## src/rtl/exec_seq_pkg.sv

```systemverilog
// exec_seq_pkg
//   Shared definitions for the instruction-execution sequencer:
//   sequencer state encoding, the default NOP word (RV32I addi x0,x0,0)
//   and the width helper used for FIFO occupancy counters.
package exec_seq_pkg;

    typedef enum logic [1:0] {
        IDLE = 2'd0,
        EXEC = 2'd1,
        DUMP = 2'd2
    } seq_state_t;

    localparam logic [31:0] NOP_DEFAULT = 32'h0000_0013;

    // Occupancy counters must represent 0..depth inclusive.
    function automatic int cnt_w(input int depth);
        return $clog2(depth + 1);
    endfunction

endpackage

```

## src/rtl/exec_sequencer_fifo.sv

```systemverilog
// inst_fifo
//   Synchronous first-word-fall-through FIFO for received instructions.
//   rdata always shows the head entry; pop consumes it on the rising edge.
//   Push and pop in the same cycle are both honoured, including when full
//   (the slot freed by the pop is reused). Pushing into a full FIFO without
//   a pop is ignored here; the owner decides how to report that.
//
// Ports
//   clk    in   clock, rising edge
//   rst    in   synchronous active-high reset (empties the FIFO)
//   push   in   write wdata at the tail
//   pop    in   consume the head entry
//   wdata  in   INST_W  data to write
//   rdata  out  INST_W  head entry (valid while !empty)
//   count  out  occupancy, 0..FIFO_DEPTH
//   full   out  count == FIFO_DEPTH
//   empty  out  count == 0
module inst_fifo
    import exec_seq_pkg::*;
#(
    parameter int INST_W     = 32,
    parameter int FIFO_DEPTH = 4
) (
    input  logic                            clk,
    input  logic                            rst,
    input  logic                            push,
    input  logic                            pop,
    input  logic [INST_W-1:0]               wdata,
    output logic [INST_W-1:0]               rdata,
    output logic [cnt_w(FIFO_DEPTH)-1:0]    count,
    output logic                            full,
    output logic                            empty
);

    localparam int CNT_W = cnt_w(FIFO_DEPTH);
    localparam int PTR_W = $clog2(FIFO_DEPTH);

    logic [INST_W-1:0] mem [FIFO_DEPTH];
    logic [PTR_W-1:0]  wr_ptr;
    logic [PTR_W-1:0]  rd_ptr;
    logic              push_ok;
    logic              pop_ok;

    assign full  = (count == CNT_W'(FIFO_DEPTH));
    assign empty = (count == '0);
    assign rdata = mem[rd_ptr];

    assign pop_ok  = pop && !empty;
    assign push_ok = push && (!full || pop_ok);

    // Depth is a power of two, so the pointers wrap on their own.
    always_ff @(posedge clk) begin
        if (rst) begin
            wr_ptr <= '0;
            rd_ptr <= '0;
            count  <= '0;
        end else begin
            if (push_ok) begin
                mem[wr_ptr] <= wdata;
                wr_ptr      <= wr_ptr + 1'b1;
            end
            if (pop_ok) begin
                rd_ptr <= rd_ptr + 1'b1;
            end
            case ({push_ok, pop_ok})
                2'b10:   count <= count + 1'b1;
                2'b01:   count <= count - 1'b1;
                default: count <= count;
            endcase
        end
    end

endmodule

```

## src/rtl/exec_sequencer.sv

```systemverilog
// exec_sequencer
//   Buffers instructions from the UART receiver and runs each one on the
//   processor through a cpu_en window of EXEC_CYCLES cycles. The instruction
//   is presented for the first HOLD_CYCLES cycles of the window and NOP for
//   the rest. After a window the sequencer requests a register-file dump and
//   waits for the transmitter's dump_ready. Instructions arriving with the
//   queue full are dropped and flagged in the sticky overflow bit.
//
//   Optional feature macro: EXEC_SEQ_BATCH_EN
//     defined   - queued instructions run back-to-back with cpu_en held high;
//                 one dump is requested once the queue has drained.
//     undefined - a dump follows every instruction.
//
// Ports
//   clk         in   clock, rising edge
//   rst         in   synchronous active-high reset; aborts and flushes
//   inst_valid  in   one-cycle strobe, inst_data holds an instruction
//   inst_data   in   INST_W  received instruction
//   inst_ready  out  queue not full (informational, receiver cannot stall)
//   cpu_en      out  processor clock enable (registered)
//   inst_out    out  INST_W  instruction word to processor (registered)
//   dump_req    out  register-file dump request (registered)
//   dump_ready  in   transmitter accepts the dump
//   busy        out  sequencer active or queue not empty
//   overflow    out  sticky, an instruction was dropped
//   fifo_count  out  queue occupancy
//
// state | meaning
// ------+----------------------------------------------------------
// IDLE  | waiting; pops the queue head as soon as one is available
// EXEC  | window running, cyc counts 0..EXEC_CYCLES-1
// DUMP  | requesting a register dump until dump_ready is sampled
//
// Every registered output is decoded from the state of the previous cycle,
// so cpu_en, inst_out and dump_req trail the state register by one clock.
module exec_sequencer
    import exec_seq_pkg::*;
#(
    parameter int                INST_W      = 32,
    parameter int                FIFO_DEPTH  = 4,
    parameter int                EXEC_CYCLES = 10,
    parameter int                HOLD_CYCLES = 2,
    parameter logic [INST_W-1:0] NOP         = INST_W'(NOP_DEFAULT)
) (
    input  logic                            clk,
    input  logic                            rst,
    input  logic                            inst_valid,
    input  logic [INST_W-1:0]               inst_data,
    output logic                            inst_ready,
    output logic                            cpu_en,
    output logic [INST_W-1:0]               inst_out,
    output logic                            dump_req,
    input  logic                            dump_ready,
    output logic                            busy,
    output logic                            overflow,
    output logic [cnt_w(FIFO_DEPTH)-1:0]    fifo_count
);

    localparam int             CYC_W    = $clog2(EXEC_CYCLES);
    localparam logic [CYC_W-1:0] LAST_CYC = CYC_W'(EXEC_CYCLES - 1);
    localparam logic [CYC_W-1:0] HOLD_CYC = CYC_W'(HOLD_CYCLES);

    if (FIFO_DEPTH < 2 || (FIFO_DEPTH & (FIFO_DEPTH - 1)) != 0) begin : g_bad_depth
        $error("exec_sequencer: FIFO_DEPTH must be a power of two and at least 2");
    end
    if (EXEC_CYCLES < 2) begin : g_bad_exec
        $error("exec_sequencer: EXEC_CYCLES must be at least 2");
    end
    if (HOLD_CYCLES < 1 || HOLD_CYCLES >= EXEC_CYCLES) begin : g_bad_hold
        $error("exec_sequencer: HOLD_CYCLES must satisfy 1 <= HOLD_CYCLES < EXEC_CYCLES");
    end

    seq_state_t         state;
    seq_state_t         state_next;
    logic [CYC_W-1:0]   cyc;
    logic [INST_W-1:0]  inst_reg;
    logic               last_cyc;
    logic               pop;
    logic               push;
    logic               drop;
    logic [INST_W-1:0]  fifo_rdata;
    logic               fifo_full;
    logic               fifo_empty;

    inst_fifo #(
        .INST_W     (INST_W),
        .FIFO_DEPTH (FIFO_DEPTH)
    ) u_fifo (
        .clk   (clk),
        .rst   (rst),
        .push  (push),
        .pop   (pop),
        .wdata (inst_data),
        .rdata (fifo_rdata),
        .count (fifo_count),
        .full  (fifo_full),
        .empty (fifo_empty)
    );

    // A pop in the same cycle frees a slot, so a full queue still accepts.
    assign push = inst_valid && (!fifo_full || pop);
    assign drop = inst_valid && fifo_full && !pop;

    assign last_cyc   = (cyc == LAST_CYC);
    assign inst_ready = !rst && !fifo_full;
    assign busy       = (state != IDLE) || !fifo_empty;

    always_ff @(posedge clk) begin
        if (rst) begin
            state <= IDLE;
        end else begin
            state <= state_next;
        end
    end

    always_comb begin
        state_next = state;
        pop        = 1'b0;
        case (state)
            IDLE: begin
                if (!fifo_empty) begin
                    pop        = 1'b1;
                    state_next = EXEC;
                end
            end
            EXEC: begin
                if (last_cyc) begin
`ifdef EXEC_SEQ_BATCH_EN
                    // Chain straight into the next window; cyc restarts on pop.
                    if (!fifo_empty) begin
                        pop = 1'b1;
                    end else begin
                        state_next = DUMP;
                    end
`else
                    state_next = DUMP;
`endif
                end
            end
            DUMP: begin
                if (dump_ready) begin
                    state_next = IDLE;
                end
            end
            default: begin
                state_next = IDLE;
            end
        endcase
    end

    always_ff @(posedge clk) begin
        if (rst) begin
            cyc      <= '0;
            inst_reg <= NOP;
            cpu_en   <= 1'b0;
            inst_out <= NOP;
            dump_req <= 1'b0;
            overflow <= 1'b0;
        end else begin
            if (pop) begin
                inst_reg <= fifo_rdata;
                cyc      <= '0;
            end else if (state == EXEC && !last_cyc) begin
                cyc <= cyc + 1'b1;
            end
            cpu_en   <= (state == EXEC);
            inst_out <= (state == EXEC && cyc < HOLD_CYC) ? inst_reg : NOP;
            dump_req <= (state == DUMP);
            if (drop) begin
                overflow <= 1'b1;
            end
        end
    end

endmodule

```

## config.mk

```make
export PLATFORM = asap7
export DESIGN_NAME = exec_sequencer
export DESIGN_NICKNAME = d
export VERILOG_FILES = /design/src/rtl/exec_seq_pkg.sv /design/src/rtl/exec_sequencer_fifo.sv /design/src/rtl/exec_sequencer.sv
export SDC_FILE = /design/constraint.sdc
export NUM_CORES = 1
export LEC_CHECK = 0
export ABC_AREA = 1
export BUFFER_PORTS_ARGS = -buffer_cell BUFx3_ASAP7_75t_R
export CORE_AREA = 2 2 21.1 21.3
export CORNER = BC
export CTS_CLUSTER_DIAMETER = 10
export DETAILED_ROUTE_END_ITERATION = 10
export DIE_AREA = 0 0 23.1 23.3
export GPL_ROUTABILITY_DRIVEN = 1
export MAX_ROUTING_LAYER = M5
export PLACE_DENSITY = 0.62
export SYNTH_ARGS = -nofsm -noshare
export SYNTH_HDL_FRONTEND = slang
export SYNTH_SLANG_ARGS = --single-unit
```

## constraint.sdc

```tcl
# times in ps, capacitances in fF
create_clock -name clk -period 381 [get_ports clk]
set_input_delay 57.15 -clock clk [delete_from_list [all_inputs] [get_ports clk]]
set_output_delay 57.15 -clock clk [all_outputs]
set_load 5 [all_outputs]
```

=== Word-level counts from Yosys, hierarchy flattened ===
Memory sizes are Yosys's and may differ from the RTL's. A register that Yosys moved wholly into a read port is not among the register bits.
Index checks and enable logic that the tools add are counted.

* Register bits: 48
* Memories kept: 1
* RAM bits: 128
* Output and inout bits: 40

* Muxes and demuxes: 10
* Order comparisons: 1
* Eq/ne operators: 9
* Bitwise logic cells: 1
* Reductions and logical operators: 23
* Add/sub/neg operators: 5

{| class="wikitable"
|+ Memories
! name !! depth !! bits a word !! rd ports !! clocked after Yosys merged registers in !! write ports !! line !! source
|-
| u_fifo.mem || 4 || 32 || 1 || 1 || 1 || exec_sequencer_fifo.sv:38 || <nowiki>logic [INST_W-1:0] mem [FIFO_DEPTH];</nowiki>
|}

{| class="wikitable"
|+ Operators by type and width
! cell !! number
|-
| $logic_and A1 B1 Y1 || 8
|-
| $mux W2 || 3
|-
| $ne A2 B2 Y1 const B || 3
|-
| $pmux W2 S3 || 1
|-
| $pmux W3 S2 || 1
|-
| $logic_not A1 Y1 || 5
|-
| $mux W1 || 5
|-
| $add A2 B1 Y2 const B || 2
|-
| $add A4 B1 Y4 const B || 1
|-
| $eq A2 B1 Y1 const B || 2
|-
| $eq A2 B2 Y1 const B || 2
|-
| $eq A4 B4 Y1 const B || 1
|-
| $lt A4 B2 Y1 const B || 1
|-
| $reduce_bool A2 Y1 || 2
|-
| $reduce_or A2 Y1 || 2
|-
| $add A3 B1 Y3 const B || 1
|-
| $eq A3 B3 Y1 const B || 1
|-
| $logic_not A3 Y1 || 1
|-
| $logic_or A1 B1 Y1 || 3
|-
| $reduce_and A3 Y1 || 1
|-
| $sub A3 B1 Y3 const B || 1
|-
| $logic_not A2 Y1 || 1
|-
| $not A1 Y1 || 1
|}

=== Depth between registers and ports, before layout ===
Gate-level depths: netlist of the first run.

* Depth after elaboration: 9
* Mapped depth: 8

=== Modules after synthesis ===
A second synthesis of the first run with hierarchy kept.

* Cells, all modules: 953
* Area, all modules: 129.806 µm²

{| class="wikitable"
|+ By module, submodules not included
! module !! cells each !! area each (µm²) !! sequential area each (µm²) !! times used
|-
| inst_fifo || 652 || 87.888 || 39.949 || 1
|-
| exec_sequencer || 301 || 41.918 || 21.287 || 1
|}

=== Worst setup path before layout of the first run ===
No wires, ideal clock.

* Path kind: input to register
* From: input rst
* To: memory u_fifo.mem[0][10]
* Setup slack: 184.4 ps
* Data arrival time: 181.6 ps
* Stages: 7
* Data required time: 365.9 ps
* Path buffers: 2
* Cells stage by stage: BUFx2 -> INVx1 -> AND3x1 -> NAND2x2 -> BUFx3 -> NAND2x1 -> OA21x2

* Cells in the longest elaborated chain, start to end: 2

{| class="wikitable"
|+ Ends and longest elaborated chain
! item !! line !! source
|-
| start: declaration || exec_sequencer.sv:46 || <nowiki>input logic rst,</nowiki>
|-
| $mux W1 || exec_sequencer_fifo.sv:53 || <nowiki>if (rst) begin</nowiki>
|-
| $mux W1 (implied by the code) || exec_sequencer_fifo.sv:59 || <nowiki>mem[wr_ptr] <= wdata;</nowiki>
|-
| end: declaration || exec_sequencer_fifo.sv:38 ||
|}

Every way passes these cells.

=== Final worst setup path of the first run ===
* From: register state[1]
* To: memory u_fifo.mem[2][0]

* Cells in the longest elaborated chain, start to end: 8
* Elaborated cells on any way between the ends: 10
* Those cells by class: mux: 4; reduce/logical: 6

{| class="wikitable"
|+ Ends and longest elaborated chain
! item !! line !! source
|-
| start: declaration || exec_sequencer.sv:73 || <nowiki>seq_state_t state;</nowiki>
|-
| start signal: assignment || exec_sequencer.sv:112 || <nowiki>state <= state_next;</nowiki>
|-
| $logic_not A2 Y1 (*) || exec_sequencer.sv:119 || <nowiki>case (state)</nowiki>
|-
| $mux W1 (*) || exec_sequencer.sv:119 ||
|-
| $logic_or A1 B1 Y1 or $logic_and A1 B1 Y1 (tied branches) || exec_sequencer.sv:101, exec_sequencer_fifo.sv:48 ||
|-
| $logic_and A1 B1 Y1 or $logic_or A1 B1 Y1 (tied branches) || exec_sequencer.sv:101, exec_sequencer_fifo.sv:49 ||
|-
| $logic_and A1 B1 Y1 (*) || exec_sequencer_fifo.sv:49 || <nowiki>assign push_ok = push && (!full || pop_ok);</nowiki>
|-
| $mux W1 (*) || exec_sequencer_fifo.sv:58 || <nowiki>if (push_ok) begin</nowiki>
|-
| $mux W1 (*) || exec_sequencer_fifo.sv:53 ||
|-
| $mux W1 (implied by the code) (*) || exec_sequencer_fifo.sv:59 ||
|}

Mark *: on every way between the ends. The rest lies on a longest branch, timed or not.

==> impl_metrics.json, run 1 <==
{
  "status": "completed",
  "power_mw": 3.186,
  "finalMaxSlewViolations": 0,
  "dr.pass1.iters": 4,
  "cts_tree": "built",
  "dp_cells": 1116,
  "placed_area_um2": 132.1,
  "final_cell_area_um2": 141.1,
  "fin_cells": 1189,
  "via_per_inst": 6.767,
  "root_buffer": "BUFx4",
  "yosys_warnings": 1,
  "clk_path_buf_depth": 3,
  "place_congestion": 0.5664,
  "clkTransAtPathRegs_ps": 12,
  "mostFrequentLayoutCell": "AO21x1",
  "ys_ff_latch": 208,
  "drt_iter0_drc": 159,
  "cts.repair.resized": 0,
  "max-vdd-ir-drop_mv": 4.851,
  "place_ws_ps": 89.38,
  "power.density_nw_per_um2": 22580,
  "final.setup.tns_ps": 0,
  "setup_ws_ps": 85.93,
  "ios": 76,
  "io_buffers": 75,
  "largest_register_ffs": 128,
  "grt_pass1_vias": 7538,
  "critPathLaunchType": "flip-flop",
  "yosysSeqAreaShare": 0.4801,
  "netlist_area_um2": 126.3,
  "cp.required_ps": 439,
  "final_util": 0.3928,
  "start_util": 0.3517,
  "period_needed_ps": 295.1,
  "comb_power_share": 0.325,
  "insertion_delay_ps": 71,
  "hp-class": "input pin to flip-flop",
  "die_w_um": 23.10,
  "synth_cell_types": 22,
  "cts_buffers": 24,
  "synthesis.nets": 990,
  "synthToLayoutAreaGrowth_pct": 11.70,
  "whs_ps": 8.386,
  "fin_crit_sh": 0.7745,
  "p_clk_frac": 0.235,
  "core_um2": 359.3,
  "route.detailed.drc": 0,
  "p_switching_mw": 0.9758,
  "num_rows": 70,
  "drive_gt1_frac": 0.2402,
  "hpwl_um": 1590,
  "mostFrequentLayoutCells": "AO21x1 (242), DFFHQNx1 (208), OAI21x1 (126)",
  "antenna_left": 0,
  "wl_m3_um": 1125,
  "wl_per_cell_um": 2.124,
  "endpoint_kind": "flip-flop",
  "grt_pass1_wl_um": 3967,
  "finClkSkew_ps": 4.813,
  "diodes": 0,
  "power_frac_seq": 0.439,
  "cts_setup_buffers": 0,
  "synthArstFlopShare": 0,
  "top_layer": "M5",
  "worstPathMaxFanout": 45,
  "setup_viol": 0,
  "wl_m2_um": 1124,
  "fmax_ghz": 3.389,
  "netSwitchingFraction": 0.3063,
  "worst_ep_arrival_time_ps": 353,
  "final_nets": 1070,
  "die_h_um": 23.30,
  "crit_type": "flip-flop to flip-flop",
  "syn_inst": 954,
  "syn_area_per_cell_um2": 0.1324,
  "wl_m4_um": 187,
  "grt_overflow_total": 0,
  "leakagePower_nw": 80.24,
  "grt_max_degree": 66,
  "intPower_mw": 2.210,
  "synth-main-ff-cell": "DFFHQNx1",
  "grt_usage": 0.07290,
  "htreeDepth": 1,
  "via_count": 8046,
  "dieArea_um2": 538.2,
  "rsz0062_at_grt": "no",
  "worstMarginPinSlew_ps": 197.2,
  "wl_um": 2526,
  "drv_cap": 0,
  "relSlewSlack": 0.3839,
  "clkSinkCount": 208,
  "finalHoldViolations": 0
}
-- final timing paths --
path | endpoint | startpoint | cells after the start | slack (ps)
setup / recovery | u_fifo.mem[2][0]$_DFFE_PP_ | state[1]$_SDFFE_PP0P_ | 6 | 86
hold / removal | u_fifo.count[1]$_SDFFE_PP0P_ | rst | 3 | 8
setup reg to reg | u_fifo.mem[2][0]$_DFFE_PP_ | state[1]$_SDFFE_PP0P_ | 6 | 86
hold reg to reg | inst_out[0]$_SDFF_PP1_ | inst_reg[0]$_SDFFE_PP1P_ | 1 | 34
-- power by group through the flow --
stage / clock [mW] / sequential (mW) / combinational [mW]
after floorplan: 0 / 1.41 / 0.918
after global placement: 0 / 1.43 / 1.03
after detailed placement: 0 / 1.43 / 1.03
after CTS: 0.760 / 1.40 / 1.04
after global routing: 0.786 / 1.41 / 1.09
final: 0.749 / 1.40 / 1.04
-- repair_timing --
| action | in CTS | in global routing |
|---|---|---|
| hold buffers | 32 | 0 |
| endpoints found under the hold margin | 34 | 0 |
| endpoints found under the setup margin | 0 | 0 |
-- metal layers --
layer	GRT usage	vias up
M1	-	3293
M2	0.1372	4349
M5	0.01501	0
M7	-	-
M4	0.01329	72
M6	-	0
M3	0.1068	332
-- cell usage after synthesis (2+ instances only) --
cell      instances  area (µm²)
AND2x2           39       3.412
AND3x1           12       1.050
AO21x1          242       21.17
AOI21x1           6      0.6998
BUFx2            43       3.135
BUFx3             7      0.6124
BUFx6f           15       2.187
DFFHQNx1        208       60.65
INVx1           121       5.293
NAND2x1          59       5.161
NAND2x2           3      0.4374
NAND3x1           2      0.3208
NOR2x1           15       1.312
OA21x2           44       4.491
OAI21x1         126       14.70
OAI22x1           5      0.7290
OR4x1             2      0.2041
-- cell families (layout without fill, tap and decap cells) --
logic type                Yosys count  in the layout  synth area share
AOI/OAI and AO/OA                 423            423            0.3308
buffers and inverters             188            283           0.09140
xor gates and xnor gates            1              1          0.001269
DFF                               208            208            0.4801
and+or+nand+nor                   134            134           0.09648
-- final cells by class --
type	instances	area [µm²]
sequential	208	60.65
clock buffer	41	6.736
inverter	122	5.365
tap	140	4.082
timing repair buffer	120	10.15
multi-input combinational	558	54.14
fill	1742	218.1
-- worst max-delay path, stage by stage (launching register included) --
cell and delay, ps:
DFFHQNx1 46, NAND2x1 25, AOI21x1 30, AND2x4 39
NAND2x2 90, NAND2x1 17, OAI21x1 9
No activity file was read; power rests on OpenSTA's default activity.
==> run 2, diff against run 1 <==
==> constraint.sdc (replaced) <==
# times in ps, capacitances in fF
create_clock -name clk -period 305 [get_ports clk]
set_input_delay 45.75 -clock clk [delete_from_list [all_inputs] [get_ports clk]]
set_output_delay 45.75 -clock clk [all_outputs]
set_load 5 [all_outputs]
==> impl_metrics.json, run 2 (same netlist as run 1, synthesis figures left out) <==
{
  "status": "completed",
  "cts.repair.resized": 0,
  "placed_area_um2": 132.6,
  "reg2reg_from": "state[1]$_SDFFE_PP0P_",
  "dp_cells": 1120,
  "max-vdd-ir-drop_mv": 5.277,
  "comb_power_share": 0.332,
  "cts_buffers": 24,
  "holdPathStages": 3,
  "grt_pass1_wl_um": 3885,
  "hp-class": "input pin to flip-flop",
  "place_congestion": 0.5706,
  "route.detailed.drc": 0,
  "rsz0062_at_grt": "no",
  "wl_um": 2496,
  "endpoint_kind": "flip-flop",
  "critPathCapture": "u_fifo.mem[2][21]$_DFFE_PP_",
  "worstPathMaxFanout": 59,
  "dr.pass1.iters": 4,
  "clk_path_buf_depth": 3,
  "finalHoldViolations": 0,
  "clkSinkCount": 208,
  "worstMarginPinSlew_ps": 160.3,
  "worst_ep_arrival_time_ps": 324,
  "top_layer": "M5",
  "cts_setup_buffers": 0,
  "die_h_um": 23.30,
  "critPathLaunchType": "flip-flop",
  "ctsHoldBuffers": 57,
  "crit_path_start": "state[1]$_SDFFE_PP0P_",
  "power.density_nw_per_um2": 27230,
  "io_buffers": 75,
  "setup_viol": 0,
  "htreeDepth": 1,
  "final_cell_area_um2": 143.6,
  "wl_m3_um": 1144,
  "n_fill_cell": 1732,
  "mostFrequentLayoutCells": "AO21x1 (242), DFFHQNx1 (208), OAI21x1 (126)",
  "num_rows": 70,
  "min-delay-start": "inst_data[12]",
  "rr_worst_depth": 6,
  "grt_usage": 0.07115,
  "drt_iter0_drc": 135,
  "antenna_left": 0,
  "p_clk_frac": 0.221,
  "intPower_mw": 2.693,
  "cp.required_ps": 360,
  "drv_cap": 0,
  "final_nets": 1108,
  "wl_m2_um": 1118,
  "grt_max_degree": 66,
  "power_frac_seq": 0.447,
  "final.setup.tns_ps": 0,
  "period_needed_ps": 269.3,
  "crit_type": "flip-flop to flip-flop",
  "core_um2": 359.3,
  "fmax_ghz": 3.713,
  "fin_crit_sh": 0.8830,
  "insertion_delay_ps": 71,
  "dieArea_um2": 538.2,
  "hpwl_um": 1589,
  "wl_m4_um": 148,
  "mostFrequentLayoutCell": "AO21x1",
  "regToRegSetupSlack_ps": 36,
  "wl_per_cell_um": 2.031,
  "clkTransAtPathRegs_ps": 12,
  "largest_register_ffs": 128,
  "start_util": 0.3517,
  "finalMaxSlewViolations": 0,
  "diodes": 0,
  "drive_gt1_frac": 0.2681,
  "r2r-end": "u_fifo.mem[2][21]$_DFFE_PP_",
  "grt_pass1_vias": 7496,
  "ios": 76,
  "via_per_inst": 6.506,
  "relSlewSlack": 0.4991,
  "leakagePower_nw": 81.53,
  "via_count": 7996,
  "fin_cells": 1229,
  "netSwitchingFraction": 0.3115,
  "cts_tree": "built",
  "die_w_um": 23.10,
  "synthToLayoutAreaGrowth_pct": 13.70,
  "p_switching_mw": 1.218,
  "finClkSkew_ps": 4.466,
  "grt_overflow_total": 0,
  "root_buffer": "BUFx4"
}
==> run 2: critical path, cell delays in order (launching register included) <==
cell      delay [ps]
DFFHQNx1          46
NAND2x1           25
AOI21x1           30
AND2x4            38
BUFx6f            27
AO21x1            36
OAI21x1            6
==> run 2: area by class of cell <==
cell class              count  area (µm²)  share of cell area
multi-input cells         558       54.14              0.3769
repair buffers            158       13.15             0.09156
clock inverters             1     0.07290           0.0005075
flip-flops and latches    208       60.65              0.4222
clock buffers              42       6.182             0.04304
well taps                 140       4.082             0.02842
inverters                 122       5.365             0.03735
==> run 2: worst min-delay path by stage <==
stage,end
after floorplan,inst_reg[20]$_SDFFE_PP0P_
after global placement,inst_reg[23]$_SDFFE_PP0P_
after detailed placement,inst_reg[23]$_SDFFE_PP0P_
after CTS,u_fifo.mem[0][26]$_DFFE_PP_
after global routing,u_fifo.mem[0][12]$_DFFE_PP_
final,u_fifo.mem[0][12]$_DFFE_PP_
==> run 2: power by group through the flow <==
stage / sequential [mW] / combinational [mW] / clock, mW
detailed placement: 1.79 / 1.28 / 0
floorplan: 1.76 / 1.15 / 0
global route: 1.77 / 1.36 / 0.912
finish: 1.75 / 1.30 / 0.865
global placement: 1.78 / 1.27 / 0
CTS: 1.75 / 1.30 / 0.878
==> run 2: routing by layer <==
| metal | track usage | vias to the layer above |
|---|---|---|
| M5 | 0.01426 | 0 |
| M3 | 0.1067 | 301 |
| M2 | 0.1339 | 4252 |
| M1 | - | 3371 |
| M7 | - | - |
| M4 | 0.01027 | 72 |
| M6 | - | 0 |
==> run 2: through the flow <==
step           utilization  hold WS (ps)  power (mW)  setup WS [ps]
2_1_floorplan            -         34.02       2.910          109.6
3_3_place_gp        0.3690         34.79       3.056          40.59
3_5_place_dp        0.3690         35.07       3.066          37.58
4_1_cts             0.3980       0.01655       3.929          36.36
5_1_grt             0.3998        0.6949       4.041          27.93
6_report            0.3998         4.137       3.911          35.68
==> run 3, diff against run 2 <==
--- a/config.mk
+++ b/config.mk
@@ -14,7 +14,7 @@
 export DIE_AREA = 0 0 23.1 23.3
 export GPL_ROUTABILITY_DRIVEN = 1
 export MAX_ROUTING_LAYER = M5
-export PLACE_DENSITY = 0.62
+export PLACE_DENSITY = 0.5
 export SYNTH_ARGS = -nofsm -noshare
 export SYNTH_HDL_FRONTEND = slang
 export SYNTH_SLANG_ARGS = --single-unit
==> impl_metrics.json, run 3 (same netlist as run 1, synthesis figures left out) <==
{
  "drive_gt1_frac": 0.2800,
  "route.detailed.drc": 0,
  "finalHoldViolations": 0,
  "synthToLayoutAreaGrowth_pct": 15.03,
  "insertion_delay_ps": 72,
  "num_rows": 70,
  "wl_um": 2784,
  "grt_pass1_wl_um": 4252,
  "fin_cells": 1247,
  "mostFrequentLayoutCell": "AO21x1",
  "antenna_left": 0,
  "clkSinkCount": 208,
  "max-vdd-ir-drop_mv": 5.857,
  "grt_max_degree": 66,
  "largest_register_ffs": 128,
  "dp_cells": 1126,
  "place_congestion": 0.5792,
  "critPathLaunchType": "flip-flop",
  "wl_m2_um": 1349,
  "wl_per_cell_um": 2.233,
  "fmax_ghz": 4.124,
  "status": "completed",
  "core_um2": 359.3,
  "final.setup.tns_ps": 0,
  "drv_cap": 0,
  "grt_overflow_total": 0,
  "slowest_stage": "DFFHQNx1",
  "die_h_um": 23.30,
  "endpoint_kind": "flip-flop",
  "power.density_nw_per_um2": 27290,
  "critPathCapture": "u_fifo.mem[3][24]$_DFFE_PP_",
  "rr_worst_depth": 7,
  "cts_tree": "built",
  "dr.pass1.iters": 4,
  "reg2reg_from": "u_fifo.count[0]$_SDFFE_PP0P_",
  "htreeDepth": 1,
  "ios": 76,
  "leakagePower_nw": 83.41,
  "wl_m4_um": 166,
  "crit_type": "flip-flop to flip-flop",
  "worstMarginPinSlew_ps": 143.4,
  "mostFrequentLayoutCells": "AO21x1 (242), DFFHQNx1 (208), OAI21x1 (126)",
  "clkTransAtPathRegs_ps": 12,
  "finClkSkew_ps": 4.543,
  "clk_path_buf_depth": 3,
  "worstPathMaxFanout": 11,
  "wl_m3_um": 1172,
  "root_buffer": "BUFx4",
  "cts_setup_buffers": 0,
  "relSlewSlack": 0.5518,
  "worst_ep_arrival_time_ps": 304,
  "die_w_um": 23.10,
  "io_buffers": 75,
  "fin_crit_sh": 0.7950,
  "drt_iter0_drc": 142,
  "period_needed_ps": 242.5,
  "cts_buffers": 26,
  "hp-class": "input pin to flip-flop",
  "start_util": 0.3517,
  "hpwl_um": 1757,
  "max_stage_delay_ps": 47,
  "via_per_inst": 6.554,
  "via_count": 8173,
  "regToRegSetupSlack_ps": 63,
  "grt_pass1_vias": 7735,
  "setup_viol": 0,
  "diodes": 0,
  "cts.repair.resized": 0,
  "finalMaxSlewViolations": 0,
  "final_nets": 1127,
  "crit_chain": "NAND2x2 > NOR2x2 > AOI21x1 > AND2x4 > NAND2x1 > BUFx6f > OAI21x1",
  "crit_path_start": "u_fifo.count[0]$_SDFFE_PP0P_",
  "r2r-end": "u_fifo.mem[3][24]$_DFFE_PP_",
  "dieArea_um2": 538.2,
  "cp.required_ps": 366,
  "rsz0062_at_grt": "no",
  "grt_usage": 0.08018
}
[run 3: power by group]
| part | internal, mW | switching (mW) |
|---|---|---|
| Clock | 0.529 | 0.372 |
| Combinational | 0.634 | 0.676 |
| Sequential | 1.56 | 0.190 |
[run 3: layout make-up]
type                            instances  area, µm²
Inverter                              122      5.365
Clock inverter                          1     0.1021
Clock buffer                           43      6.444
Timing Repair Buffer                  175      14.54
Tap cell                              140      4.082
Fill cell                            1829      213.9
Multi-Input combinational cell        558      54.14
Sequential cell                       208      60.65
[run 3: worst min path at each step]
stage	cells past startpoint	from	slack, ps	endpoint
4_1_cts	4	inst_data[13]	0.1	u_fifo.mem[1][13]$_DFFE_PP_
5_1_grt	4	inst_data[0]	0.06	u_fifo.mem[3][0]$_DFFE_PP_
3_5_place_dp	1	inst_reg[17]$_SDFFE_PP0P_	35	inst_reg[17]$_SDFFE_PP0P_
6_report	4	inst_data[10]	5	u_fifo.mem[3][10]$_DFFE_PP_
2_1_floorplan	1	inst_reg[20]$_SDFFE_PP0P_	34	inst_reg[20]$_SDFFE_PP0P_
3_3_place_gp	1	inst_reg[24]$_SDFFE_PP0P_	35	inst_reg[24]$_SDFFE_PP0P_
[run 3: per-layer routing]
layer,track usage,vias to the layer above,part of all wire
M5,0.01784,0,0.034
M7,-,-,0
M3,0.1101,280,0.42
M4,0.01214,71,0.060
M1,-,3408,-
M2,0.1607,4414,0.48
M6,-,0,0
[run 3: worst max-delay path: cells and delay by family (launching register included)]
family / cells / cell delay, ps
simple gates: 4 / 99
flops: 1 / 47
compound gates: 2 / 41
buf+inv: 1 / 33
[run 3: what timing repair did]
action                     4_1_cts  5_1_grt
setup endpoints to repair        0        0
hold buffers                    67       10
hold endpoints to repair       133       16
[run 3: metrics by stage]
step	setup WS (ps)	cell area, µm²	hold slack [ps]	power, mW	util
final	62.53	145.3	4.659	3.966	0.4045
after global routing	51.48	145.3	0.05720	4.101	0.4045
after CTS	65.25	144.6	0.1363	3.988	0.4025
after detailed placement	59.56	133.2	35.22	3.083	0.3707
after global placement	62.42	133.2	34.78	3.078	0.3707
after floorplan	109.6	126.3	34.02	2.910	-
